Note: the PDK is modified. The flow below ran on IHP SG13G2 with a modified .lib file, in which the cells' delays, pin capacitances and power were randomly rescaled. The results are therefore not those of the original IHP SG13G2. The other PDK files (.lef, .gds, wire RC) are unchanged.

--- src/rtl/pc_pkg.sv ---
// Shared command/state encodings and the command priority helper for pc_seq4.
package pc_pkg;

    typedef logic [1:0] cmd_t;
    localparam cmd_t CMD_NONE = 2'd0;
    localparam cmd_t CMD_INC  = 2'd1;
    localparam cmd_t CMD_LOAD = 2'd2;

    typedef logic [1:0] state_t;
    localparam state_t ST_IDLE  = 2'd0;
    localparam state_t ST_RUN   = 2'd1;
    localparam state_t ST_STALL = 2'd2;

    // load wins over inc when both are requested in the same cycle
    function automatic cmd_t encode_cmd(input logic load, input logic inc);
        if (load)     return CMD_LOAD;
        else if (inc) return CMD_INC;
        else          return CMD_NONE;
    endfunction

    function automatic cmd_t pick_cmd(input cmd_t cur, input cmd_t pend);
        if (cur == CMD_LOAD)       return CMD_LOAD;
        else if (pend == CMD_LOAD) return CMD_LOAD;
        else if (cur == CMD_INC)   return CMD_INC;
        else if (pend == CMD_INC)  return CMD_INC;
        else                       return CMD_NONE;
    endfunction

endpackage

--- src/rtl/pc_seq4_if.sv ---
// Command/handshake bundle between the upstream sequencer and pc_seq4.
// The wrap flag exists only when PC_WRAP_FLAG_EN is defined.
interface pc_seq4_if #(parameter int WIDTH = 4);
    logic             load;
    logic [WIDTH-1:0] in;
    logic             inc;
    logic             ready;
    logic             valid;
    logic [WIDTH-1:0] out;
`ifdef PC_WRAP_FLAG_EN
    logic             wrap;
`endif

    modport master (
        output load, in, inc, ready,
`ifdef PC_WRAP_FLAG_EN
        input  wrap,
`endif
        input  valid, out
    );

    modport slave (
        input  load, in, inc, ready,
`ifdef PC_WRAP_FLAG_EN
        output wrap,
`endif
        output valid, out
    );
endinterface

--- src/rtl/pc_cmd_buf.sv ---
// One-entry pending command register: a load overwrites anything, an inc never
// displaces a pending load, and clear empties the entry.
module pc_cmd_buf
    import pc_pkg::*;
#(
    parameter int WIDTH = 4
) (
    input  logic             clk,
    input  logic             rst,
    input  logic             wr_en,
    input  cmd_t             cmd,
    input  logic [WIDTH-1:0] tgt,
    input  logic             clear,
    output cmd_t             pend_kind,
    output logic [WIDTH-1:0] pend_tgt
);

    cmd_t             kind_q, kind_d;
    logic [WIDTH-1:0] tgt_q,  tgt_d;

    always_comb begin
        // NOTE: defaults first so every path assigns the _d signals and no latch is inferred.
        kind_d = kind_q;
        tgt_d  = tgt_q;
        if (clear) begin
            kind_d = CMD_NONE;
        end else if (wr_en) begin
            if (cmd == CMD_LOAD) begin
                kind_d = CMD_LOAD;
                tgt_d  = tgt;
            end else if (cmd == CMD_INC && kind_q != CMD_LOAD) begin
                kind_d = CMD_INC;
            end
        end
    end

    // NOTE: state registers use non-blocking assignments so all flops update together.
    always_ff @(posedge clk or posedge rst) begin
        if (rst) begin
            kind_q <= CMD_NONE;
            tgt_q  <= '0;
        end else begin
            kind_q <= kind_d;
            tgt_q  <= tgt_d;
        end
    end

    assign pend_kind = kind_q;
    assign pend_tgt  = tgt_q;

endmodule

--- src/rtl/pc_seq4.sv ---
// 4-bit program counter with valid/ready presentation and a one-entry command buffer.
// Optional one-cycle wrap pulse on increment overflow when PC_WRAP_FLAG_EN is defined.
module pc_seq4
    import pc_pkg::*;
#(
    parameter int               WIDTH   = 4,
    parameter logic [WIDTH-1:0] RST_VAL = '0
) (
    input  logic         clk,
    input  logic         rst,
    pc_seq4_if.slave     bus
);

    state_t           state_q, state_d;
    logic [WIDTH-1:0] out_q,   out_d;
    cmd_t             cur_cmd, eff_cmd, pend_kind;
    logic [WIDTH-1:0] pend_tgt;
    logic             apply;

    assign cur_cmd = encode_cmd(bus.load, bus.inc);
    assign apply   = (state_q != ST_IDLE) && bus.ready;
    assign eff_cmd = pick_cmd(cur_cmd, pend_kind);

    // commands arriving on any cycle without an update are parked in the buffer
    pc_cmd_buf #(.WIDTH(WIDTH)) u_cmd_buf (
        .clk       (clk),
        .rst       (rst),
        .wr_en     (!apply),
        .cmd       (cur_cmd),
        .tgt       (bus.in),
        .clear     (apply),
        .pend_kind (pend_kind),
        .pend_tgt  (pend_tgt)
    );

    always_comb begin
        state_d = state_q;
        case (state_q)
            ST_IDLE:  state_d = ST_RUN;
            ST_RUN:   state_d = bus.ready ? ST_RUN : ST_STALL;
            ST_STALL: state_d = bus.ready ? ST_RUN : ST_STALL;
            default:  state_d = ST_IDLE;
        endcase
    end

    always_comb begin
        out_d = out_q;
        if (apply) begin
            case (eff_cmd)
                CMD_LOAD: out_d = (cur_cmd == CMD_LOAD) ? bus.in : pend_tgt;
                CMD_INC:  out_d = out_q + 1'b1;
                default:  out_d = out_q;
            endcase
        end
    end

    always_ff @(posedge clk or posedge rst) begin
        if (rst) begin
            state_q <= ST_IDLE;
            out_q   <= RST_VAL;
        end else begin
            state_q <= state_d;
            out_q   <= out_d;
        end
    end

    assign bus.valid = (state_q != ST_IDLE);
    assign bus.out   = out_q;

`ifdef PC_WRAP_FLAG_EN
    logic wrap_q, wrap_d;

    assign wrap_d = apply && (eff_cmd == CMD_INC) && (out_q == {WIDTH{1'b1}});

    always_ff @(posedge clk or posedge rst) begin
        if (rst) wrap_q <= 1'b0;
        else     wrap_q <= wrap_d;
    end

    assign bus.wrap = wrap_q;
`endif

endmodule

--- src/flat_wrapper.sv ---
// flat-port wrapper written by rule: the top's interface ports become plain ports
module pc_seq4_flat import pc_pkg::*;
#(
    parameter int               WIDTH   = 4,
    parameter logic [WIDTH-1:0] RST_VAL = '0
)
  (clk, rst, bus_load, bus_in, bus_inc, bus_ready, bus_valid, bus_out);
  pc_seq4_if #(.WIDTH(WIDTH)) bus_i ();
  input  logic clk;
  input  logic rst;
  input wire logic [$bits(bus_i.load)-1:0] bus_load;
  input wire logic [$bits(bus_i.in)-1:0] bus_in;
  input wire logic [$bits(bus_i.inc)-1:0] bus_inc;
  input wire logic [$bits(bus_i.ready)-1:0] bus_ready;
  output wire logic [$bits(bus_i.valid)-1:0] bus_valid;
  output wire logic [$bits(bus_i.out)-1:0] bus_out;
  assign bus_i.load = bus_load;
  assign bus_i.in = bus_in;
  assign bus_i.inc = bus_inc;
  assign bus_i.ready = bus_ready;
  assign bus_valid = bus_i.valid;
  assign bus_out = bus_i.out;
  pc_seq4 #(.WIDTH(WIDTH), .RST_VAL(RST_VAL)) u_core (.clk(clk), .rst(rst), .bus(bus_i));
endmodule
--- config.mk ---
export PLATFORM = ihp-sg13g2
export DESIGN_NAME = pc_seq4_flat
export DESIGN_NICKNAME = d
export VERILOG_FILES = /design/src/rtl/pc_pkg.sv /design/src/rtl/pc_seq4_if.sv /design/src/rtl/pc_cmd_buf.sv /design/src/rtl/pc_seq4.sv /design/src/flat_wrapper.sv
export SDC_FILE = /design/constraint.sdc
export NUM_CORES = 1
export LEC_CHECK = 0
export BUFFER_PORTS_ARGS = -buffer_cell sg13g2_buf_2
export CAP_MARGIN = 0
export CORE_AREA = 20 20 83 86
export DETAILED_ROUTE_END_ITERATION = 10
export DIE_AREA = 0 0 103 106
export GPL_TIMING_DRIVEN = 0
export HOLD_SLACK_MARGIN = 0.1
export LIB_FILES = /design/modified/sg13g2_stdcell_typ_1p20V_25C.lib
export PLACE_DENSITY = 0.48
export SYNTH_ARGS = -nofsm -noshare
export SYNTH_HDL_FRONTEND = slang
export SYNTH_HIERARCHICAL = 1
export SYNTH_SLANG_ARGS = --single-unit
--- constraint.sdc ---
create_clock -name clk -period 4.15 [get_ports clk]
set_input_delay 0.2075 -clock clk [delete_from_list [all_inputs] [get_ports clk]]
set_output_delay 0.2075 -clock clk [all_outputs]
set_load 0.01 [all_outputs]
--- ihp-sg13g2_excerpts/config.mk ---
# Excerpt of ihp-sg13g2/config.mk
# The design's config.mk overrides what is set with ?=.
export DONT_USE_CELLS += \
sg13g2_lgcp_1 \
sg13g2_sighold \
sg13g2_slgcp_1 \
sg13g2_dfrbp_2
export CORE_MARGIN ?= 17.5
export PLACE_DENSITY ?= 0.65
export MIN_ROUTING_LAYER    ?= Metal2
export MAX_ROUTING_LAYER    ?= Metal5
--- ihp-sg13g2_excerpts/tech.lef ---
# Excerpt of ihp-sg13g2/lef/sg13g2_tech.lef
LAYER Metal2
  TYPE ROUTING ;
  DIRECTION VERTICAL ;
  PITCH 0.48 ;
  WIDTH 0.20 ;
END Metal2
LAYER Metal3
  TYPE ROUTING ;
  DIRECTION HORIZONTAL ;
  PITCH 0.42 ;
  WIDTH 0.20 ;
END Metal3
LAYER Metal4
  TYPE ROUTING ;
  DIRECTION VERTICAL ;
  PITCH 0.48 ;
  WIDTH 0.20 ;
END Metal4
LAYER Metal5
  TYPE ROUTING ;
  DIRECTION HORIZONTAL ;
  PITCH 0.42 ;
  WIDTH 0.20 ;
END Metal5
# Excerpt of ihp-sg13g2/lef/sg13g2_stdcell.lef
SITE CoreSite
  CLASS CORE ;
  SIZE 0.48 BY 3.78 ;
END CoreSite
--- ihp-sg13g2_excerpts/setRC.tcl ---
# Excerpt of ihp-sg13g2/setRC.tcl
# kohm/um and pF/um, for estimates until the routed wires are extracted.
set_layer_rc -layer Metal2 -resistance 2.53519E-03 -capacitance 1.69121E-04
set_layer_rc -layer Metal3 -resistance 1.54329E-03 -capacitance 1.82832E-04
set_layer_rc -layer Metal4 -resistance 6.31424E-04 -capacitance 1.66454E-04
set_layer_rc -layer Metal5 -resistance 6.84051E-04 -capacitance 8.57431E-05
set_wire_rc -signal -resistance 2.07259E-03 -capacitance 1.73072E-04
set_wire_rc -clock -resistance 2.48603E-03 -capacitance 1.44812E-04
--- ihp-sg13g2_excerpts/modified/cells.lib ---
/* modified .lib: these are not the original PDK's values */
/* Excerpt of the modified library that the flow read. It holds, for a selection of cell families,
   the type with the most instances after synthesis of run 1. It also covers part of the worst setup
   path after layout of run 1. Delay tables are given for some arcs of that path, cut to the rows
   and columns near its slews and loads. Of an arc's conditions, only those that set its delay on
   the path are kept. Further tables are examples, with their first few index points only.
   Everything else is left out. */
/* /design/modified/sg13g2_stdcell_typ_1p20V_25C.lib (modified) */
library (sg13g2_stdcell_typ_1p20V_25C) {
  delay_model : table_lookup;
  capacitive_load_unit (1,pf);
  leakage_power_unit : "1pW";
  time_unit : "1ns";
  voltage_unit : "1V";
  input_threshold_pct_fall : 50;
  input_threshold_pct_rise : 50;
  nom_voltage : 1.2;
  output_threshold_pct_fall : 50;
  output_threshold_pct_rise : 50;
  slew_lower_threshold_pct_fall : 20;
  slew_lower_threshold_pct_rise : 20;
  slew_upper_threshold_pct_fall : 80;
  slew_upper_threshold_pct_rise : 80;
  power_lut_template (POWER_7x7ds1) {
    variable_1 : input_transition_time;
    variable_2 : total_output_net_capacitance;
  }
  lu_table_template (TIMING_DELAY_7x7ds1) {
    variable_1 : input_net_transition;
    variable_2 : total_output_net_capacitance;
  }
  power_lut_template (passive_POWER_7x1ds1) {
    variable_1 : input_transition_time;
  }
  cell (sg13g2_a22oi_1) {
    area : 10.8486;
    cell_leakage_power : 336.053;
    pin (Y) {
      direction : "output";
      function : "!((A1*A2)+(B1*B2))";
      timing () {
        related_pin : "A1";
        timing_sense : negative_unate;
        timing_type : combinational;
        cell_rise (TIMING_DELAY_7x7ds1) {
          index_1 ("0.0186, 0.0966");
          index_2 ("0.001, 0.0234");
          values ( \
            "0.0529938, 0.181839", \
            "0.0803874, 0.214479" \
          );
        }
      }
    }
    pin (A1) {
      direction : "input";
      capacitance : 0.0030105;
      rise_capacitance : 0.00298815;
      fall_capacitance : 0.00303285;
    }
    pin (A2) {
      direction : "input";
      capacitance : 0.00300282;
      rise_capacitance : 0.00305265;
      fall_capacitance : 0.002953;
    }
    pin (B1) {
      direction : "input";
      capacitance : 0.00294673;
      rise_capacitance : 0.0030798;
      fall_capacitance : 0.00281368;
    }
    pin (B2) {
      direction : "input";
      capacitance : 0.00292493;
      rise_capacitance : 0.00298643;
      fall_capacitance : 0.00286344;
    }
  }
  cell (sg13g2_and2_1) {
    area : 9.072;
    cell_leakage_power : 211.919;
    pin (X) {
      direction : "output";
      function : "(A*B)";
      timing () {
        related_pin : "A";
        timing_sense : positive_unate;
        timing_type : combinational;
        cell_rise (TIMING_DELAY_7x7ds1) {
          index_1 ("0.0186, 0.0966");
          index_2 ("0.001, 0.0234, 0.039");
          values ( \
            "0.0967943, 0.19722, 0.261026", \
            "0.143791, 0.245638, 0.309333" \
          );
        }
      }
    }
    pin (A) {
      direction : "input";
      capacitance : 0.00300022;
      rise_capacitance : 0.00300236;
      fall_capacitance : 0.00299807;
    }
    pin (B) {
      direction : "input";
      capacitance : 0.00299262;
      rise_capacitance : 0.00305561;
      fall_capacitance : 0.00292963;
    }
  }
  cell (sg13g2_buf_8) {
    area : 23.5872;
    cell_leakage_power : 1731.73;
    pin (X) {
      direction : "output";
      function : "A";
      timing () {
        related_pin : "A";
        timing_sense : positive_unate;
        timing_type : combinational;
        cell_rise (TIMING_DELAY_7x7ds1) {
          index_1 ("0.0186, 0.0966");
          index_2 ("0.001, 0.1872, 0.312");
          values ( \
            "0.0765424, 0.176334, 0.236432", \
            "0.12834, 0.229742, 0.289636" \
          );
        }
      }
    }
    pin (A) {
      direction : "input";
      capacitance : 0.0104503;
      rise_capacitance : 0.0106248;
      fall_capacitance : 0.0102757;
    }
  }
  cell (sg13g2_dfrbpq_1) {
    area : 48.9888;
    cell_leakage_power : 888.298;
    pin (Q) {
      direction : "output";
      function : "IQ";
      timing () {
        related_pin : "CLK";
        timing_sense : non_unate;
        timing_type : rising_edge;
        cell_fall (TIMING_DELAY_7x7ds1) {
          index_1 ("0.0186, 0.0966, 0.174");
          index_2 ("0.001, 0.0234");
          values ( \
            "0.27617, 0.374321", \
            "0.34349, 0.441867", \
            "0.388747, 0.487072" \
          );
        }
      }
    }
    pin (CLK) {
      direction : "input";
      capacitance : 0.00274198;
      rise_capacitance : 0.00293966;
      fall_capacitance : 0.00251136;
      internal_power () {
        rise_power (passive_POWER_7x1ds1) {
          index_1 ("0.0186, 0.0966, 0.174");
          values ( \
            "0.00718042, 0.00692933, 0.00694648" \
          );
        }
      }
    }
    pin (D) {
      direction : "input";
      capacitance : 0.00140542;
      rise_capacitance : 0.00139543;
      fall_capacitance : 0.00141542;
    }
    pin (RESET_B) {
      direction : "input";
      capacitance : 0.00503579;
      rise_capacitance : 0.00504562;
      fall_capacitance : 0.0050276;
    }
    ff (IQ,IQN) {
      clear : "RESET_B'";
      clocked_on : "CLK";
      next_state : "D";
    }
  }
  cell (sg13g2_inv_1) {
    area : 5.4432;
    cell_leakage_power : 95.7649;
    pin (Y) {
      direction : "output";
      function : "!(A)";
      timing () {
        related_pin : "A";
        timing_sense : negative_unate;
        timing_type : combinational;
        cell_fall (TIMING_DELAY_7x7ds1) {
          index_1 ("0.174, 0.3294");
          index_2 ("0.001, 0.0234");
          values ( \
            "0.0685532, 0.206577", \
            "0.0869966, 0.275862" \
          );
        }
      }
    }
    pin (A) {
      direction : "input";
      capacitance : 0.00286745;
      rise_capacitance : 0.0029192;
      fall_capacitance : 0.00281571;
    }
  }
  cell (sg13g2_mux2_1) {
    area : 18.144;
    cell_leakage_power : 534.556;
    pin (X) {
      direction : "output";
      function : "(!S*A0)+(S*A1)";
      timing () {
        related_pin : "S";
        timing_sense : negative_unate;
        timing_type : combinational;
        when : "(A0 * !A1)";
        cell_fall (TIMING_DELAY_7x7ds1) {
          index_1 ("0.0966, 0.174, 0.3294");
          index_2 ("0.001, 0.0234");
          values ( \
            "0.178872, 0.247517", \
            "0.200997, 0.269519", \
            "0.232733, 0.301354" \
          );
        }
      }
      internal_power () {
        related_pin : "S";
        rise_power (POWER_7x7ds1) {
          index_1 ("0.0186, 0.0966, 0.174");
          index_2 ("0.001, 0.0234");
          values ( \
            "0.00825986, 0.00860621", \
            "0.00817674, 0.00850552", \
            "0.00814835, 0.0084127" \
          );
        }
      }
    }
    pin (A0) {
      direction : "input";
      capacitance : 0.00286397;
      rise_capacitance : 0.0029077;
      fall_capacitance : 0.00282022;
    }
    pin (A1) {
      direction : "input";
      capacitance : 0.00297115;
      rise_capacitance : 0.00301471;
      fall_capacitance : 0.00292759;
    }
    pin (S) {
      direction : "input";
      capacitance : 0.00520182;
      rise_capacitance : 0.00524949;
      fall_capacitance : 0.00515415;
    }
  }
  cell (sg13g2_nand2b_1) {
    area : 9.072;
    cell_leakage_power : 357.558;
    pin (Y) {
      direction : "output";
      function : "!(!A_N*B)";
      timing () {
        related_pin : "A_N";
        timing_sense : positive_unate;
        timing_type : combinational;
        cell_rise (TIMING_DELAY_7x7ds1) {
          index_1 ("0.0186, 0.0966");
          index_2 ("0.001, 0.0234");
          values ( \
            "0.0718841, 0.162237", \
            "0.117909, 0.209049" \
          );
        }
      }
    }
    pin (A_N) {
      direction : "input";
      capacitance : 0.00244398;
      rise_capacitance : 0.00247659;
      fall_capacitance : 0.00241136;
    }
    pin (B) {
      direction : "input";
      capacitance : 0.00329765;
      rise_capacitance : 0.00342664;
      fall_capacitance : 0.00316867;
    }
  }
  cell (sg13g2_nor2_1) {
    area : 7.2576;
    cell_leakage_power : 123.556;
    pin (Y) {
      direction : "output";
      function : "!(A+B)";
    }
    pin (A) {
      direction : "input";
      capacitance : 0.00297987;
      rise_capacitance : 0.00295194;
      fall_capacitance : 0.0030078;
    }
    pin (B) {
      direction : "input";
      capacitance : 0.00286068;
      rise_capacitance : 0.00293291;
      fall_capacitance : 0.00278843;
    }
  }
  cell (sg13g2_nor3_2) {
    area : 16.3296;
    pin (Y) {
      direction : "output";
      function : "!(A+B+C)";
      timing () {
        related_pin : "B";
        timing_sense : negative_unate;
        timing_type : combinational;
        cell_rise (TIMING_DELAY_7x7ds1) {
          index_1 ("0.0186, 0.0966, 0.174, 0.3294");
          index_2 ("0.001, 0.0468");
          values ( \
            "0.0679324, 0.282865", \
            "0.0937058, 0.313412", \
            "0.108995, 0.340909", \
            "0.127908, 0.39341" \
          );
        }
      }
    }
    pin (A) {
      direction : "input";
      capacitance : 0.0056445;
      rise_capacitance : 0.00558003;
      fall_capacitance : 0.00570896;
    }
    pin (B) {
      direction : "input";
      capacitance : 0.00563676;
      rise_capacitance : 0.00563515;
      fall_capacitance : 0.00563837;
    }
    pin (C) {
      direction : "input";
      capacitance : 0.00546041;
      rise_capacitance : 0.00562829;
      fall_capacitance : 0.00529253;
    }
  }
  cell (sg13g2_o21ai_1) {
    area : 9.072;
    cell_leakage_power : 217.821;
    pin (Y) {
      direction : "output";
      function : "!((A1+A2)*B1)";
      timing () {
        related_pin : "A1";
        timing_sense : negative_unate;
        timing_type : combinational;
        cell_rise (TIMING_DELAY_7x7ds1) {
          index_1 ("0.0966, 0.174");
          index_2 ("0.001, 0.0234, 0.039");
          values ( \
            "0.0915344, 0.245791, 0.349125", \
            "0.109329, 0.272414, 0.376127" \
          );
        }
      }
      internal_power () {
        related_pin : "B1";
        rise_power (POWER_7x7ds1) {
          index_1 ("0.0186, 0.0966, 0.174");
          index_2 ("0.001, 0.0234");
          values ( \
            "0.00186423, 0.00242956", \
            "0.00169541, 0.00216974", \
            "0.00185863, 0.00201051" \
          );
        }
      }
    }
    pin (A1) {
      direction : "input";
      capacitance : 0.00337155;
      rise_capacitance : 0.00346418;
      fall_capacitance : 0.00327892;
    }
    pin (A2) {
      direction : "input";
      capacitance : 0.0033406;
      rise_capacitance : 0.00352754;
      fall_capacitance : 0.00315366;
    }
    pin (B1) {
      direction : "input";
      capacitance : 0.00320963;
      rise_capacitance : 0.00329962;
      fall_capacitance : 0.00311964;
    }
  }
  cell (sg13g2_or2_1) {
    area : 9.072;
    cell_leakage_power : 274.599;
    pin (X) {
      direction : "output";
      function : "(A+B)";
      timing () {
        related_pin : "A";
        timing_sense : positive_unate;
        timing_type : combinational;
        cell_rise (TIMING_DELAY_7x7ds1) {
          index_1 ("0.0186, 0.0966, 0.174");
          index_2 ("0.001, 0.0234");
          values ( \
            "0.0783497, 0.170054", \
            "0.130007, 0.222439", \
            "0.163321, 0.256961" \
          );
        }
      }
    }
    pin (A) {
      direction : "input";
      capacitance : 0.00229594;
      rise_capacitance : 0.00228715;
      fall_capacitance : 0.00230472;
    }
    pin (B) {
      direction : "input";
      capacitance : 0.00213632;
      rise_capacitance : 0.00218453;
      fall_capacitance : 0.0020881;
    }
  }
  cell (sg13g2_xnor2_1) {
    area : 14.5152;
    cell_leakage_power : 455.755;
    pin (Y) {
      direction : "output";
      function : "!(A^B)";
      timing () {
        related_pin : "A";
        timing_sense : non_unate;
        timing_type : combinational;
        cell_rise (TIMING_DELAY_7x7ds1) {
          index_1 ("0.0186, 0.0966, 0.174");
          index_2 ("0.001, 0.0234, 0.039");
          values ( \
            "0.0870338, 0.298264, 0.442155", \
            "0.1311, 0.349733, 0.494206", \
            "0.158476, 0.394187, 0.539909" \
          );
        }
      }
    }
    pin (A) {
      direction : "input";
      capacitance : 0.00758942;
      rise_capacitance : 0.00763422;
      fall_capacitance : 0.00754461;
    }
    pin (B) {
      direction : "input";
      capacitance : 0.00686922;
      rise_capacitance : 0.00689797;
      fall_capacitance : 0.00684046;
    }
  }
}
Results with the modified .lib:
## Word-level counts from Yosys, hierarchy flattened

Index checks and enable logic that the tools add are counted.

- Flip-flop bits (word level): 12
- Bits of input ports: 9
- Output and inout bits: 5
- Logic and storage cells: 35

- Add/subtract/negate cells: 1
- Equal/unequal tests: 9
- Muxes and demuxes: 13
- Reduce and logical (&&, ||, !) cells: 8

Operators with widths:

| cell | number |
|---|---|
| $mux 2 | 8 |
| $eq 2x1->1 const B | 4 |
| $eq 2x2->1 const B | 4 |
| $pmux 4 s2 | 1 |
| $add 4x1->4 const B | 1 |
| $mux 4 | 1 |
| $pmux 2 s2 | 1 |
| $reduce_bool 2->1 | 2 |
| $reduce_bool 3->1 | 1 |
| $logic_and 1x1->1 | 2 |
| $logic_not 2->1 | 1 |
| $mux 1 | 2 |
| $ne 2x2->1 const B | 1 |
| $reduce_and 2->1 | 1 |
| $reduce_or 2->1 | 1 |

## Depth between registers and ports, before layout

Gate-level depths: netlist of run 1.

- Word-level depth: 9
- Depth in mapped cells: 6
- Mapped depth without buffers: 4

## By module

The synthesis of run 1 kept the hierarchy.

Modules (own cells, without submodules):

| module | times used | cells an instance | area each (um^2) | seq. area each (um^2) |
|---|---|---|---|---|
| pc_seq4 | 1 | 53 | 787.3 | 293.9 |
| pc_cmd_buf | 1 | 21 | 473.6 | 293.9 |

## Least setup slack after synthesis of run 1

No wires, ideal clock.

- Path kind: register to register
- Start point: reg u_core.state_q[0]
- End point: reg u_core.u_cmd_buf.tgt_q[1], in the netlist u_core/u_cmd_buf/pend_tgt[1]
- Arrival time: 1106 ps
- Required time: 3931 ps
- Setup slack: 2825 ps
- Stages on the path, launching flop included: 5
- Path buffers: 0
- Clock period less this slack: 1325 ps
- Cell sequence: dfrbpq_1 > o21ai_1 > inv_1 > nor3_2 > mux2_1

- Longest elaborated chain between the ends: 2

RTL lines:

| element | line | source |
|---|---|---|
| from (decl) | pc_seq4.sv:14 | `state_t state_q, state_d;` |
| from (signal assigned) | pc_seq4.sv:62 | `state_q <= state_d;` |
| $reduce_bool 2->1 | pc_seq4.sv:21 | `assign apply = (state_q != ST_IDLE) && bus.ready;` |
| $logic_and 1x1->1 | pc_seq4.sv:21 |  |
| via u_core.apply | pc_seq4.sv:18 | `logic apply;` |
| to (signal assigned) | pc_cmd_buf.sv:44 | `tgt_q <= tgt_d;` |
| to (decl) | pc_cmd_buf.sv:19 | `logic [WIDTH-1:0] tgt_q, tgt_d;` |

The timed path passes the listed nets, and every way through them passes these cells.
A chain may end at the register's enable or synchronous reset.

## Final worst setup path of run 1

- Start point: reg u_core.state_q[0]
- End point: reg u_core.u_cmd_buf.tgt_q[0], in the netlist u_core/u_cmd_buf/pend_tgt[0]

The elaborated chain is that of the path after synthesis.

## The excerpt's cells in the synthesized netlist of run 1

Instances and area:

| library cell | number | area of all instances (um^2) |
|---|---|---|
| dfrbpq_1 | 12 | 587.9 |
| inv_1 | 10 | 54.4 |
| o21ai_1 | 8 | 72.6 |
| mux2_1 | 5 | 90.7 |
| a22oi_1 | 4 | 43.4 |
| nand2b_1 | 4 | 36.3 |
| nor2_1 | 3 | 21.8 |
| buf_8 | 2 | 47.2 |
| xnor2_1 | 2 | 29.0 |
| and2_1 | 2 | 18.1 |
| or2_1 | 2 | 18.1 |
| nor3_2 | 1 | 16.3 |
| other types (12) | 19 | 225.0 |
| total | 74 | 1260.9 |

## Cell delays on the worst setup path of the routed design of run 1

Extracted parasitics: loads include the wires, and delays are computed at the effective capacitance, not at the whole load.

- Path kind: register to register
- Launch clock arrival: 0.2384 ns

Arc by arc:

| library cell | arc | transitions | wire delay to the input (ns) | input slew (ns) | fanout | load (pF) | arc delay (ns) |
|---|---|---|---|---|---|---|---|
| dfrbpq_1 | CLK to Q | rise to fall | 0.0000 | 0.0930 | 4 | 0.0216 | 0.4304 |
| o21ai_1 | A1 to Y | fall to rise | 0.0004 | 0.1322 | 5 | 0.0284 | 0.2907 |
| inv_1 | A to Y | rise to fall | 0.0004 | 0.2925 | 3 | 0.0136 | 0.1822 |
| nor3_2 | B to Y | fall to rise | 0.0001 | 0.1385 | 4 | 0.0299 | 0.2444 |
| mux2_1 | S to X | rise to fall | 0.0003 | 0.2337 | 1 | 0.0033 | 0.2203 |

- Arrival time: 1.6078 ns
- Required time: 4.2087 ns
- Setup slack: 2.6009 ns

Results with the modified .lib:
==> results of run 1 <==
worst max path at each step:
stage,depth (start not counted),end,slack [ns]
finish,4,u_core/u_cmd_buf/pend_tgt[0],2.60
global route,4,u_core/u_cmd_buf/pend_tgt[0],2.46
CTS,4,u_core/u_cmd_buf/pend_tgt[3],2.58
detailed placement,7,u_core/u_cmd_buf/pend_tgt[0],2.48
global placement,4,u_core/u_cmd_buf/pend_tgt[3],2.66
floorplan,4,u_core/u_cmd_buf/pend_tgt[1],2.83
Yosys cell counts (2+ instances only):
library cell	number	area share, %
dfrbpq_1	12	47
mux2_2	3	4.7
mux2_1	5	7.2
o21ai_1	8	5.8
buf_8	2	3.7
nand3_1	3	2.2
xnor2_1	2	2.3
a22oi_1	4	3.4
and2_1	2	1.4
inv_1	10	4.3
nand2b_1	4	2.9
nor2_1	3	1.7
or2_1	2	1.4
nand2_1	4	2.3
worst max-delay path, cell delays in order, from the launching register on:
cell      delay (ns)
dfrbpq_1        0.43
o21ai_1         0.29
inv_1           0.18
nor3_2          0.24
mux2_1          0.22
power groups by stage:
stage	sequential, mW	clock [mW]	combinational (mW)
final	0.171	0.0335	0.109
after global routing	0.178	0.0398	0.125
after CTS	0.172	0.0356	0.112
after detailed placement	0.175	0	0.111
after global placement	0.173	0	0.108
after floorplan	0.172	0	0.0771
state kept, by name, summed over array words and instances (netlist names):
signal	count
u_core/state_q	2
u_core/u_cmd_buf/pend_tgt	4
u_core/u_cmd_buf/pend_kind	2
u_core/bus.out	4
routing by layer:
layer	vias up	routed length (um)	part of all wire, %
Metal5	-	0	0
Metal4	0	21	1.0
Metal3	4	878	43
Metal2	244	1130	56
Metal1	295	-	-
layout make-up:
class | instances | share of cell area [%]
buffer | 2 | 3.32
clock buffer | 3 | 1.92
multi-input combinational | 50 | 40.2
sequential | 12 | 41.4
timing repair buffer | 15 | 9.32
inverter | 10 | 3.83
cell families (layout without fill, tap and decap cells):
kind of cell / Yosys count / in the layout / share of synthesized area [%]
AO/OA/AOI/OAI: 15 / 15 / 12.2
XOR/XNOR: 2 / 2 / 2.30
buffers and inverters: 12 / 30 / 8.06
flip-flops: 12 / 12 / 46.6
multiplexers: 8 / 8 / 11.9
AND/OR/NAND/NOR: 25 / 25 / 18.9
==> impl_results.html, run 1 <==
<table>
<tr><th>Metric</th><th>Value</th></tr>
<tr><th colspan="2">Logic synthesis</th></tr>
<tr><td>YS warnings</td><td>5</td></tr>
<tr><td>Part of the Yosys area used for sequential elements</td><td>a little under half</td></tr>
<tr><td>Post-Synthesis Cells</td><td>74</td></tr>
<tr><td>Top_reg_cell synth</td><td>dfrbpq_1</td></tr>
<tr><td>Mapped Avg Cell Area</td><td>17.0 um2</td></tr>
<tr><td>Combined area of all synthesized cells</td><td>between 1000 and 1500 um2</td></tr>
<tr><td>FF+latch count, synth</td><td>12</td></tr>
<tr><td>Post-Synthesis Net Count</td><td>83</td></tr>
<tr><td>Number of distinct library cells after synthesis</td><td>24</td></tr>
<tr><th colspan="2">Setup path</th></tr>
<tr><td>Worst EP arrival</td><td>approximately 1.6 ns</td></tr>
<tr><td>Worst setup startpoint</td><td>u_core/state_q[0]</td></tr>
<tr><td>Number of cell instances on the worst register-to-register path</td><td>4</td></tr>
<tr><td>Required arrival time at the worst endpoint</td><td>between 4 and 5 ns</td></tr>
<tr><td>RR Startpoint</td><td>u_core/state_q[0]</td></tr>
<tr><td>Classification of the worst setup path</td><td>flop to flop</td></tr>
<tr><td>Nature of the critical path endpoint</td><td>flop</td></tr>
<tr><td>Endpoint of the worst register-to-register path</td><td>u_core/u_cmd_buf/pend_tgt[0]</td></tr>
<tr><td>Worst Setup Start Kind</td><td>flop</td></tr>
<tr><td>Reg2Reg Setup Slack</td><td>approximately 2.6 ns</td></tr>
<tr><td>Max Fanout on Critical Path</td><td>5</td></tr>
<tr><th colspan="2">Power</th></tr>
<tr><td>Final Total Pwr</td><td>between 0.3 and 0.4 mW</td></tr>
<tr><td>Worst supply voltage drop on vdd</td><td>1340 uV</td></tr>
<tr><td>Switching Share</td><td>about a third</td></tr>
<tr><td>Clock network fraction of total power</td><td>between 10% and 20%</td></tr>
<tr><td>Net switching power</td><td>roughly 0.11 mW</td></tr>
<tr><td>Leakage power summed over all cells</td><td>between 400 and 500 nW</td></tr>
<tr><td>Power density over cell area</td><td>about 220 nW/um2</td></tr>
<tr><td>Relative contribution of combinational cells to total power</td><td>a little over a third</td></tr>
<tr><td>Sequential group share of total power</td><td>about 55%</td></tr>
<tr><td>Internal power</td><td>0.207 mW</td></tr>
<tr><th colspan="2">Die</th></tr>
<tr><td>Number of well taps</td><td>0</td></tr>
<tr><td>Starting Density</td><td>around a third</td></tr>
<tr><td>Row Count</td><td>16</td></tr>
<tr><td>Vertical extent of the die</td><td>around 110 um</td></tr>
<tr><td>Width of the die</td><td>roughly 100 um</td></tr>
<tr><td>Area inside the core boundary</td><td>around 3800 um2</td></tr>
<tr><td>Top Ports</td><td>14</td></tr>
<tr><td>Die area</td><td>10900 um2</td></tr>
<tr><th colspan="2">STA</th></tr>
<tr><td>Setup skew after layout</td><td>about 0.00024 ns</td></tr>
<tr><td>Pins over their fanout limit</td><td>0</td></tr>
<tr><td>Final Hold Violating Endpoints</td><td>0</td></tr>
<tr><td>Tmin final</td><td>about 1.5 ns</td></tr>
<tr><td>Final setup margin</td><td>roughly 2.6 ns</td></tr>
<tr><td>Worst hold slack</td><td>about 0.13 ns</td></tr>
<tr><td>Timing-limited maximum frequency</td><td>around 650 MHz</td></tr>
<tr><td>Max-slew violation count</td><td>0</td></tr>
<tr><td>Worst rel slew slack</td><td>88.3%</td></tr>
<tr><td>Total of endpoints with negative setup slack in the final report</td><td>0</td></tr>
<tr><td>Fin crit share</td><td>37.3%</td></tr>
<tr><td>Setup TNS</td><td>0 ns</td></tr>
<tr><td>RSZ-0062 raised after global routing</td><td>false</td></tr>
<tr><td>Measured slew at the worst slew-check pin</td><td>around 0.3 ns</td></tr>
<tr><th colspan="2">Route</th></tr>
<tr><td>DRC viols</td><td>0</td></tr>
<tr><td>Total wire length after detailed routing</td><td>between 2 and 2.5 mm</td></tr>
<tr><td>Drt initial violations</td><td>21</td></tr>
<tr><td>Via count</td><td>approximately 540</td></tr>
<tr><td>Final antenna-violating net count</td><td>0</td></tr>
<tr><td>Average routed wire per standard cell</td><td>22.0 um</td></tr>
<tr><td>Average via count per standard cell</td><td>around 5.9</td></tr>
<tr><td>Count of TritonRoute iterations in the first routing pass</td><td>4</td></tr>
<tr><th colspan="2">Placement</th></tr>
<tr><td>Gpl congestion</td><td>0.488</td></tr>
<tr><td>Instance area at placement</td><td>1390 um2</td></tr>
<tr><td>Setup WS pre-CTS</td><td>between 2 and 2.5 ns</td></tr>
<tr><td>Post-detail-place hpwl</td><td>approximately 1.7 mm</td></tr>
<tr><td>Number of I/O port buffers</td><td>13</td></tr>
<tr><td>Post-Place Cells</td><td>just under 90</td></tr>
<tr><th colspan="2">Global route</th></tr>
<tr><td>GR Util Metal2</td><td>~7.1%</td></tr>
<tr><td>Maximum number of pins on one net before global-route repair</td><td>9</td></tr>
<tr><td>Via count of the first global-routing pass</td><td>about 580</td></tr>
<tr><td>GRT Overall Usage</td><td>under 10%</td></tr>
<tr><td>GR Util Metal4</td><td>0%</td></tr>
<tr><td>Grt peak-use layer</td><td>Metal2</td></tr>
<tr><td>Initial antenna violation count</td><td>0</td></tr>
<tr><td>Metal3 Use GR</td><td>between 4 and 5%</td></tr>
<tr><td>Global-route wire length before repair</td><td>between 3 and 4 mm</td></tr>
<tr><td>Total congestion overflow</td><td>0</td></tr>
<tr><th colspan="2">Clock tree</th></tr>
<tr><td>Quantity of hold-fixing buffers added after cts</td><td>0</td></tr>
<tr><td>Maximum root-to-sink buffer count</td><td>2</td></tr>
<tr><td>Clk Tree Root Cell</td><td>buf_2</td></tr>
<tr><td>H-tree Lvls</td><td>1</td></tr>
<tr><td>TritonCTS clock tree</td><td>done</td></tr>
<tr><td>Number of buffers added by the clock tree synthesis step</td><td>3</td></tr>
<tr><td>Clock transition at the registers of the reported paths</td><td>approximately 0.09 ns</td></tr>
<tr><td>Post-CTS Repair Setup Buffers</td><td>0</td></tr>
<tr><td>Worst skew pair latency</td><td>0.24 ns</td></tr>
<tr><td>Number of gates resized after cts</td><td>0</td></tr>
<tr><td>CTS sink cnt</td><td>12</td></tr>
<tr><th colspan="2">Cells and area</th></tr>
<tr><td>Footprint of the flip-flops and latches</td><td>about 590 um2</td></tr>
<tr><td>Multi-input gate area in the final layout</td><td>between 500 and 600 um2</td></tr>
<tr><td>Most common cell after layout, fill and taps aside</td><td>buf_2</td></tr>
<tr><td>Final non-filler cell total</td><td>around 90</td></tr>
<tr><td>Antenna Cells</td><td>0</td></tr>
<tr><td>Synth-to-layout area growth</td><td>12.7%</td></tr>
<tr><td>Post-route standard cell area excluding fillers</td><td>about 1400 um2</td></tr>
<tr><td>Leading cell types in the layout, fill and taps excluded</td><td>buf_2, dfrbpq_1, inv_1</td></tr>
<tr><td>Finished Core Util</td><td>between 30% and 40%</td></tr>
<tr><td># nets final</td><td>103</td></tr>
<tr><td>Number of filler instances in the final layout</td><td>between 200 and 300</td></tr>
<tr><td>Layout cell share with drive strength beyond 1</td><td>between 20 and 30%</td></tr>
<tr><th colspan="2">Min path</th></tr>
<tr><td>Cell count of the worst hold path</td><td>2</td></tr>
<tr><td>Worst-case hold path end point</td><td>u_core/state_q[1]</td></tr>
<tr><td>Hold Path Class</td><td>primary input to flop</td></tr>
<tr><td>Origin of the worst min-delay path</td><td>bus_ready</td></tr>
<tr><th colspan="2">Run</th></tr>
<tr><td>Number of max-cap violations</td><td>0</td></tr>
<tr><th colspan="2">Run status</th></tr>
<tr><td>Outcome</td><td>finished, final reports clean</td></tr>
</table>
No activity file was read; power rests on OpenSTA's default activity.
==> run 2, diff against run 1 <==
==> constraint.sdc (replaced) <==
create_clock -name clk -period 1.5 [get_ports clk]
set_input_delay 0.075 -clock clk [delete_from_list [all_inputs] [get_ports clk]]
set_output_delay 0.075 -clock clk [all_outputs]
set_load 0.01 [all_outputs]
Results with the modified .lib:
==> run 2 against run 1 <==
Compared with the run above: cell area rose by 9.6%; critical path depth is the same; hold slack improved by 0.035 ns; register-to-register slack worse by 2.5 ns; largest cell class unchanged; clock power grew to 2.7 times the previous value; setup slack got worse by 2.5 ns; global-route usage is the same; sequential power rose to 2.8 times the previous value; total power grew to 2.9 times the previous value.
==> impl_results.html, run 2 (synthesis gave the netlist of run 1 again) <==
<table>
<tr><th>Metric</th><th>Value</th></tr>
<tr><th colspan="2">STA</th></tr>
<tr><td>Total of endpoints with negative setup slack in the final report</td><td>0 (unchanged)</td></tr>
<tr><td>Timing-limited maximum frequency</td><td>713 MHz (was 646 MHz)</td></tr>
<tr><td>Final Hold Violating Endpoints</td><td>0 (unchanged)</td></tr>
<tr><td>Worst hold slack</td><td>0.166 ns (was 0.131 ns)</td></tr>
<tr><td>Tmin final</td><td>1.40 ns (was 1.55 ns)</td></tr>
<tr><td>Measured slew at the worst slew-check pin</td><td>0.264 ns (was 0.293 ns)</td></tr>
<tr><td>Fin crit share</td><td>93.4% (was 37.3%)</td></tr>
<tr><td>Pins over their fanout limit</td><td>0 (unchanged)</td></tr>
<tr><td>RSZ-0062 raised after global routing</td><td>false (unchanged)</td></tr>
<tr><td>Max-slew violation count</td><td>0 (unchanged)</td></tr>
<tr><td>Setup skew after layout</td><td>0.00165 ns (was 0.000238 ns)</td></tr>
<tr><td>Worst rel slew slack</td><td>89.5% (was 88.3%)</td></tr>
<tr><td>Setup TNS</td><td>0 ns (unchanged)</td></tr>
<tr><th colspan="2">Setup path</th></tr>
<tr><td>RR Startpoint</td><td>u_core/state_q[1] (was u_core/state_q[0])</td></tr>
<tr><td>Worst EP arrival</td><td>1.46 ns (was 1.61 ns)</td></tr>
<tr><td>Classification of the worst setup path</td><td>flop to flop (unchanged)</td></tr>
<tr><td>Required arrival time at the worst endpoint</td><td>1.56 ns (was 4.21 ns)</td></tr>
<tr><td>Worst Setup Start Kind</td><td>flop (unchanged)</td></tr>
<tr><td>Nature of the critical path endpoint</td><td>flop (unchanged)</td></tr>
<tr><td>Worst setup startpoint</td><td>u_core/state_q[1] (was u_core/state_q[0])</td></tr>
<tr><td>Max Fanout on Critical Path</td><td>4 (was 5)</td></tr>
<tr><th colspan="2">Cells and area</th></tr>
<tr><td>Footprint of the flip-flops and latches</td><td>595 um2 (was 588 um2)</td></tr>
<tr><td>Antenna Cells</td><td>0 (unchanged)</td></tr>
<tr><td>Finished Core Util</td><td>41.3% (was 37.6%)</td></tr>
<tr><td>Multi-input gate area in the final layout</td><td>572 um2 (unchanged)</td></tr>
<tr><td>Synth-to-layout area growth</td><td>23.5% (was 12.7%)</td></tr>
<tr><td># nets final</td><td>114 (was 103)</td></tr>
<tr><td>Number of filler instances in the final layout</td><td>250 (was 258)</td></tr>
<tr><td>Leading cell types in the layout, fill and taps excluded</td><td>buf_2, inv_1, o21ai_1, dfrbpq_1, buf_1 (was buf_2, dfrbpq_1, inv_1)</td></tr>
<tr><td>Layout cell share with drive strength beyond 1</td><td>30.1% (was 27.2%)</td></tr>
<tr><td>Most common cell after layout, fill and taps aside</td><td>buf_2 (unchanged)</td></tr>
<tr><th colspan="2">Route</th></tr>
<tr><td>Topmost layer with routed signal wires</td><td>Metal4 (unchanged)</td></tr>
<tr><td>Drt initial violations</td><td>25 (was 21)</td></tr>
<tr><td>DRC viols</td><td>0 (unchanged)</td></tr>
<tr><td>Via count</td><td>571 (was 543)</td></tr>
<tr><td>Metal4 wire len</td><td>34 um (was 21 um)</td></tr>
<tr><td>Average routed wire per standard cell</td><td>20.9 um (was 22.0 um)</td></tr>
<tr><td>Count of TritonRoute iterations in the first routing pass</td><td>4 (unchanged)</td></tr>
<tr><td>Average via count per standard cell</td><td>5.54 (was 5.90)</td></tr>
<tr><td>Total wire length after detailed routing</td><td>2.16 mm (was 2.03 mm)</td></tr>
<tr><td>Final antenna-violating net count</td><td>0 (unchanged)</td></tr>
<tr><td>Metal3 wire length</td><td>903 um (was 878 um)</td></tr>
<tr><td>Wire length on Metal2</td><td>1.22 mm (was 1.13 mm)</td></tr>
<tr><th colspan="2">Power</th></tr>
<tr><td>Power density over cell area</td><td>583 nW/um2 (was 221 nW/um2)</td></tr>
<tr><td>Leakage power summed over all cells</td><td>394 nW (was 412 nW)</td></tr>
<tr><td>Clock network fraction of total power</td><td>10.1% (was 10.7%)</td></tr>
<tr><td>Switching Share</td><td>34.4% (was 33.9%)</td></tr>
<tr><td>Final Total Pwr</td><td>0.907 mW (was 0.313 mW)</td></tr>
<tr><td>Internal power</td><td>0.595 mW (was 0.207 mW)</td></tr>
<tr><td>Worst supply voltage drop on vdd</td><td>3710 uV (was 1340 uV)</td></tr>
<tr><td>Net switching power</td><td>0.312 mW (was 0.106 mW)</td></tr>
<tr><td>Relative contribution of combinational cells to total power</td><td>37.7% (was 34.7%)</td></tr>
<tr><td>Sequential group share of total power</td><td>52.2% (was 54.6%)</td></tr>
<tr><th colspan="2">Global route</th></tr>
<tr><td>Via count of the first global-routing pass</td><td>601 (was 583)</td></tr>
<tr><td>Global-route wire length before repair</td><td>3.37 mm (was 3.36 mm)</td></tr>
<tr><td>Total congestion overflow</td><td>0 (unchanged)</td></tr>
<tr><td>Maximum number of pins on one net before global-route repair</td><td>9 (unchanged)</td></tr>
<tr><td>Initial antenna violation count</td><td>0 (unchanged)</td></tr>
<tr><td>GRT Overall Usage</td><td>2.84% (unchanged)</td></tr>
<tr><th colspan="2">Run status</th></tr>
<tr><td>Outcome</td><td>finished, final reports clean (unchanged)</td></tr>
<tr><th colspan="2">Clock tree</th></tr>
<tr><td>Worst skew pair latency</td><td>0.24 ns (about the same)</td></tr>
<tr><td>Number of buffers added by the clock tree synthesis step</td><td>3 (unchanged)</td></tr>
<tr><td>Clk Tree Root Cell</td><td>buf_2 (unchanged)</td></tr>
<tr><td>CTS sink cnt</td><td>12 (unchanged)</td></tr>
<tr><td>H-tree Lvls</td><td>1 (unchanged)</td></tr>
<tr><td>Maximum root-to-sink buffer count</td><td>2 (unchanged)</td></tr>
<tr><td>TritonCTS clock tree</td><td>done (unchanged)</td></tr>
<tr><td>Clock transition at the registers of the reported paths</td><td>0.09 ns (about the same)</td></tr>
<tr><th colspan="2">Min path</th></tr>
<tr><td>Origin of the worst min-delay path</td><td>bus_inc (was bus_ready)</td></tr>
<tr><td>Hold Path Class</td><td>primary input to flop (unchanged)</td></tr>
<tr><th colspan="2">Die</th></tr>
<tr><td>Top Ports</td><td>14 (unchanged)</td></tr>
<tr><td>Vertical extent of the die</td><td>106 um (unchanged)</td></tr>
<tr><td>Width of the die</td><td>103 um (unchanged)</td></tr>
<tr><td>Number of well taps</td><td>0 (unchanged)</td></tr>
<tr><td>Row Count</td><td>16 (unchanged)</td></tr>
<tr><td>Area inside the core boundary</td><td>3770 um2 (unchanged)</td></tr>
<tr><td>Die area</td><td>10900 um2 (unchanged)</td></tr>
<tr><td>Starting Density</td><td>33.4% (unchanged)</td></tr>
<tr><th colspan="2">Placement</th></tr>
<tr><td>Number of I/O port buffers</td><td>13 (unchanged)</td></tr>
<tr><td>Post-detail-place hpwl</td><td>1.68 mm (unchanged)</td></tr>
<tr><td>Gpl congestion</td><td>0.488 (unchanged)</td></tr>
<tr><th colspan="2">Run</th></tr>
<tr><td>Number of max-cap violations</td><td>0 (unchanged)</td></tr>
</table>
run 2: cell types whose count changed in the layout (fill, tap and decap cells not counted), sizes merged:
cell | previous run | this run
buf | 20 | 26
dlygate4sd3 | 0 | 5
run 2: final cells by class:
| class | instances | area share (%) |
|---|---|---|
| sequential | 12 | 38.2 |
| multi-input combinational | 50 | 36.7 |
| inverter | 10 | 3.61 |
| buffer | 2 | 3.03 |
| clock buffer | 3 | 1.75 |
| timing repair buffer | 26 | 16.7 |
run 2: path summary, 6_finish.rpt:
| check | to | slack [ns] | cells after the start |
|---|---|---|---|
| max in group asynchronous | u_core/bus.out[0] | 1.07 | 2 |
| setup / recovery | u_core/u_cmd_buf/pend_tgt[2] | 0.1 | 4 |
| hold / removal | u_core/bus.out[2] | 0.17 | 4 |
| hold reg to reg | u_core/u_cmd_buf/pend_tgt[3] | 0.53 | 1 |
| min in group asynchronous | u_core/u_cmd_buf/pend_kind[0] | 0.38 | 2 |
| setup reg to reg | u_core/u_cmd_buf/pend_tgt[2] | 0.1 | 4 |
run 2: critical path, stage by stage (launching register included):
cell	delay (ns)
dfrbpq_2	0.40
o21ai_1	0.24
nand2b_2	0.14
nor3_2	0.22
mux2_1	0.22
run 2: power by group through the flow:
stage                     registers [mW]  clock network, mW  logic (mW)
after floorplan                    0.476                  0       0.213
final                              0.473             0.0919       0.342
after detailed placement           0.485                  0       0.306
after global placement             0.480                  0       0.300
after CTS                          0.479             0.0986       0.317
after global routing               0.488              0.109       0.387
run 2: repair_timing:
| item | 4_1_cts | 5_1_grt |
|---|---|---|
| endpoints found under the hold margin | 6 | 0 |
| setup endpoints to repair | 5 | 6 |
| setup buffers | 1 | 5 |
| pin swaps | 2 | 2 |
| gates resized for setup | 3 | 3 |
| hold buffers | 5 | 0 |
run 2: metrics by stage:
step | setup WS, ns | area (um2) | cells
floorplan | 0.175 | 1260 | 74
global placement | 0.00675 | 1380 | 87
detailed placement | -0.0377 | 1390 | 89
CTS | 0.0137 | 1520 | 98
global route | 0.00514 | 1560 | 103
finish | 0.0983 | 1560 | 103
run 2: metal layers:
| layer | track usage, % | vias up |
|---|---|---|
| Metal1 | - | 318 |
| Metal4 | 0 | 0 |
| Metal3 | 4.64 | 10 |
| Metal5 | 0 | - |
| Metal2 | 7.08 | 243 |
==> run 3, diff against run 2 <==
--- a/config.mk
+++ b/config.mk
@@ -5,6 +5,7 @@
 export SDC_FILE = /design/constraint.sdc
 export NUM_CORES = 1
 export LEC_CHECK = 0
+export ABC_CLOCK_PERIOD_IN_PS = 1500
 export BUFFER_PORTS_ARGS = -buffer_cell sg13g2_buf_2
 export CAP_MARGIN = 0
 export CORE_AREA = 20 20 83 86
@@ -13,7 +14,6 @@
 export GPL_TIMING_DRIVEN = 0
 export HOLD_SLACK_MARGIN = 0.1
 export LIB_FILES = /design/modified/sg13g2_stdcell_typ_1p20V_25C.lib
-export PLACE_DENSITY = 0.48
 export SYNTH_ARGS = -nofsm -noshare
 export SYNTH_HDL_FRONTEND = slang
 export SYNTH_HIERARCHICAL = 1
Results with the modified .lib:
==> run 3 against run 2 <==
Compared with the run above: via count increased by 4.9%; flip-flop and latch count unchanged; cell count increased by 1.9%; sequential share of layout area decreased by 0.47 points; die area unchanged; maximum frequency decreased by 1.6%; critical endpoint is now u_core/bus.out[0].
==> impl_results.html, run 3 (synthesis gave the netlist of run 1 again) <==
<table>
<tr><th>Metric</th><th>Value</th></tr>
<tr><th colspan="2">STA</th></tr>
<tr><td>Final setup margin</td><td>0.0749 ns (was 0.0983 ns)</td></tr>
<tr><td>Final Hold Violating Endpoints</td><td>0 (unchanged)</td></tr>
<tr><td>Worst rel slew slack</td><td>89.8% (was 89.5%)</td></tr>
<tr><td>Worst hold slack</td><td>0.161 ns (was 0.166 ns)</td></tr>
<tr><td>Max-slew violation count</td><td>0 (unchanged)</td></tr>
<tr><td>Measured slew at the worst slew-check pin</td><td>0.256 ns (was 0.264 ns)</td></tr>
<tr><td>Total of endpoints with negative setup slack in the final report</td><td>0 (unchanged)</td></tr>
<tr><td>Setup skew after layout</td><td>0.00504 ns (was 0.00165 ns)</td></tr>
<tr><td>Timing-limited maximum frequency</td><td>702 MHz (was 713 MHz)</td></tr>
<tr><td>Fin crit share</td><td>95.0% (was 93.4%)</td></tr>
<tr><td>Tmin final</td><td>1.43 ns (was 1.40 ns)</td></tr>
<tr><td>Pins over their fanout limit</td><td>0 (unchanged)</td></tr>
<tr><th colspan="2">Placement</th></tr>
<tr><td>Setup WS pre-CTS</td><td>-0.0266 ns (was -0.0377 ns)</td></tr>
<tr><td>Post-Place Cells</td><td>89 (unchanged)</td></tr>
<tr><td>Gpl congestion</td><td>0.480 (was 0.488)</td></tr>
<tr><td>Post-detail-place hpwl</td><td>1.65 mm (was 1.68 mm)</td></tr>
<tr><td>Number of I/O port buffers</td><td>13 (unchanged)</td></tr>
<tr><th colspan="2">Route</th></tr>
<tr><td>Count of TritonRoute iterations in the first routing pass</td><td>3 (was 4)</td></tr>
<tr><td>DRC viols</td><td>0 (unchanged)</td></tr>
<tr><td>Average via count per standard cell</td><td>5.70 (was 5.54)</td></tr>
<tr><td>Average routed wire per standard cell</td><td>20.5 um (was 20.9 um)</td></tr>
<tr><td>Final antenna-violating net count</td><td>0 (unchanged)</td></tr>
<tr><td>Total wire length after detailed routing</td><td>2.16 mm (about the same)</td></tr>
<tr><td>Via count</td><td>599 (was 571)</td></tr>
<tr><td>Drt initial violations</td><td>28 (was 25)</td></tr>
<tr><th colspan="2">Die</th></tr>
<tr><td>Die area</td><td>10900 um2 (unchanged)</td></tr>
<tr><td>Starting Density</td><td>33.4% (unchanged)</td></tr>
<tr><td>Vertical extent of the die</td><td>106 um (unchanged)</td></tr>
<tr><td>Row Count</td><td>16 (unchanged)</td></tr>
<tr><td>Top Ports</td><td>14 (unchanged)</td></tr>
<tr><td>Number of well taps</td><td>0 (unchanged)</td></tr>
<tr><td>Area inside the core boundary</td><td>3770 um2 (unchanged)</td></tr>
<tr><td>Width of the die</td><td>103 um (unchanged)</td></tr>
<tr><th colspan="2">Global route</th></tr>
<tr><td>Via count of the first global-routing pass</td><td>595 (was 601)</td></tr>
<tr><td>Global-route wire length before repair</td><td>3.43 mm (was 3.37 mm)</td></tr>
<tr><td>Initial antenna violation count</td><td>0 (unchanged)</td></tr>
<tr><td>Metal3 Use GR</td><td>4.44% (was 4.64%)</td></tr>
<tr><td>Total congestion overflow</td><td>0 (unchanged)</td></tr>
<tr><td>GR Util Metal4</td><td>0% (unchanged)</td></tr>
<tr><td>GR Util Metal2</td><td>7.31% (was 7.08%)</td></tr>
<tr><td>Grt peak-use layer</td><td>Metal2 (unchanged)</td></tr>
<tr><td>Maximum number of pins on one net before global-route repair</td><td>9 (unchanged)</td></tr>
<tr><td>GRT Overall Usage</td><td>2.83% (was 2.84%)</td></tr>
<tr><th colspan="2">Cells and area</th></tr>
<tr><td>Leading cell types in the layout, fill and taps excluded</td><td>buf_2, inv_1, dfrbpq_1 (was buf_2, inv_1, o21ai_1, dfrbpq_1, buf_1)</td></tr>
<tr><td>Multi-input gate area in the final layout</td><td>572 um2 (unchanged)</td></tr>
<tr><td>Antenna Cells</td><td>0 (unchanged)</td></tr>
<tr><td>Footprint of the flip-flops and latches</td><td>593 um2 (was 595 um2)</td></tr>
<tr><td>Layout cell share with drive strength beyond 1</td><td>29.5% (was 30.1%)</td></tr>
<tr><td># nets final</td><td>116 (was 114)</td></tr>
<tr><td>Most common cell after layout, fill and taps aside</td><td>buf_2 (unchanged)</td></tr>
<tr><td>Final non-filler cell total</td><td>105 (was 103)</td></tr>
<tr><td>Synth-to-layout area growth</td><td>24.6% (was 23.5%)</td></tr>
<tr><td>Number of filler instances in the final layout</td><td>244 (was 250)</td></tr>
<tr><th colspan="2">Setup path</th></tr>
<tr><td>Reg2Reg Setup Slack</td><td>0.07 ns (was 0.1 ns)</td></tr>
<tr><td>Worst EP arrival</td><td>1.46 ns (about the same)</td></tr>
<tr><td>Endpoint of the worst register-to-register path</td><td>u_core/bus.out[0] (was u_core/u_cmd_buf/pend_tgt[2])</td></tr>
<tr><td>Worst Setup Start Kind</td><td>flop (unchanged)</td></tr>
<tr><td>Nature of the critical path endpoint</td><td>flop (unchanged)</td></tr>
<tr><td>Classification of the worst setup path</td><td>flop to flop (unchanged)</td></tr>
<tr><td>Required arrival time at the worst endpoint</td><td>1.53 ns (was 1.56 ns)</td></tr>
<tr><td>Max Fanout on Critical Path</td><td>8 (was 4)</td></tr>
<tr><td>Number of cell instances on the worst register-to-register path</td><td>5 (was 4)</td></tr>
<tr><td>RR Startpoint</td><td>u_core/u_cmd_buf/pend_kind[1] (was u_core/state_q[1])</td></tr>
<tr><th colspan="2">Power</th></tr>
<tr><td>Relative contribution of combinational cells to total power</td><td>37.9% (was 37.7%)</td></tr>
<tr><td>Internal power</td><td>0.596 mW (was 0.595 mW)</td></tr>
<tr><td>Power density over cell area</td><td>580 nW/um2 (was 583 nW/um2)</td></tr>
<tr><td>Net switching power</td><td>0.314 mW (was 0.312 mW)</td></tr>
<tr><td>Leakage power summed over all cells</td><td>397 nW (was 394 nW)</td></tr>
<tr><td>Switching Share</td><td>34.5% (was 34.4%)</td></tr>
<tr><td>Worst supply voltage drop on vdd</td><td>2020 uV (was 3710 uV)</td></tr>
<tr><td>Clock network fraction of total power</td><td>10.2% (was 10.1%)</td></tr>
<tr><td>Sequential group share of total power</td><td>51.8% (was 52.2%)</td></tr>
<tr><th colspan="2">Clock tree</th></tr>
<tr><td>Clock transition at the registers of the reported paths</td><td>0.10 ns (was 0.09 ns)</td></tr>
<tr><td>Worst skew pair latency</td><td>0.24 ns (about the same)</td></tr>
<tr><td>Clk Tree Root Cell</td><td>buf_2 (unchanged)</td></tr>
<tr><td>H-tree Lvls</td><td>1 (unchanged)</td></tr>
<tr><td>CTS sink cnt</td><td>12 (unchanged)</td></tr>
<tr><td>TritonCTS clock tree</td><td>done (unchanged)</td></tr>
<tr><td>Number of buffers added by the clock tree synthesis step</td><td>3 (unchanged)</td></tr>
<tr><td>Maximum root-to-sink buffer count</td><td>2 (unchanged)</td></tr>
<tr><th colspan="2">Min path</th></tr>
<tr><td>Hold Path Class</td><td>primary input to flop (unchanged)</td></tr>
<tr><td>Origin of the worst min-delay path</td><td>bus_inc (unchanged)</td></tr>
<tr><td>Worst-case hold path end point</td><td>u_core/bus.out[2] (unchanged)</td></tr>
<tr><td>Cell count of the worst hold path</td><td>4 (unchanged)</td></tr>
<tr><th colspan="2">Run</th></tr>
<tr><td>Number of max-cap violations</td><td>0 (unchanged)</td></tr>
<tr><th colspan="2">Run status</th></tr>
<tr><td>Outcome</td><td>finished, final reports clean (unchanged)</td></tr>
</table>
-- run 3: layout make-up --
cell class,instances,share of cell area (%)
sequential,12,37.8
multi-input combinational,50,36.4
timing repair buffer,28,17.6
inverter,10,3.58
buffer,2,3.00
clock buffer,3,1.73
-- run 3: per-layer routing --
| layer | vias to the layer above | wire (um) | share of wire (%) |
|---|---|---|---|
| Metal1 | 321 | - | - |
| Metal2 | 276 | 1240 | 57 |
| Metal3 | 2 | 909 | 42 |
| Metal4 | 0 | 7 | 0.32 |
| Metal5 | - | 0 | 0 |
-- run 3: power by group through the flow --
stage                     Combinational [mW]  Sequential (mW)  Clock [mW]
final                                  0.346            0.472      0.0930
after floorplan                        0.213            0.476           0
after global routing                   0.391            0.484       0.107
after CTS                              0.321            0.481      0.0954
after global placement                 0.296            0.478           0
after detailed placement               0.307            0.484           0
-- run 3: worst max-delay path, stage by stage (launching register included) --
cell	delay, ns
dfrbpq_1	0.44
xnor2_1	0.23
a21oi_2	0.11
buf_2	0.19
nand3_1	0.14
nand3_1	0.10
-- run 3: worst max-delay path by stage --
stage,from,cells after the start,endpoint,slack [ns]
6_report,u_core/u_cmd_buf/pend_kind[1],5,u_core/bus.out[0],0.07
5_1_grt,u_core/state_q[0],5,u_core/u_cmd_buf/pend_tgt[1],-0.02
4_1_cts,u_core/state_q[0],4,u_core/u_cmd_buf/pend_tgt[1],0.002
3_5_place_dp,bus_load,7,u_core/u_cmd_buf/pend_tgt[1],-0.03
3_3_place_gp,u_core/state_q[0],4,u_core/u_cmd_buf/pend_tgt[0],0.04
2_1_floorplan,u_core/state_q[0],4,u_core/u_cmd_buf/pend_tgt[1],0.18
-- run 3: metrics by stage --
stage	util (%)	setup TNS [ns]	total power [mW]	area, um2
finish	41.6	0	0.911	1570
global route	41.6	-0.0353	0.982	1570
CTS	40.4	0	0.898	1520
detailed placement	36.9	-0.0952	0.791	1390
global placement	36.5	0	0.773	1380
floorplan	-	0	0.690	1260
-- run 3: repair_timing --
| item | CTS | global route |
|---|---|---|
| pin swaps | 2 | 2 |
| gates resized for setup | 4 | 1 |
| setup endpoints to repair | 5 | 4 |
| hold buffers | 5 | 0 |
| setup buffers | 2 | 6 |
| hold endpoints to repair | 6 | 0 |
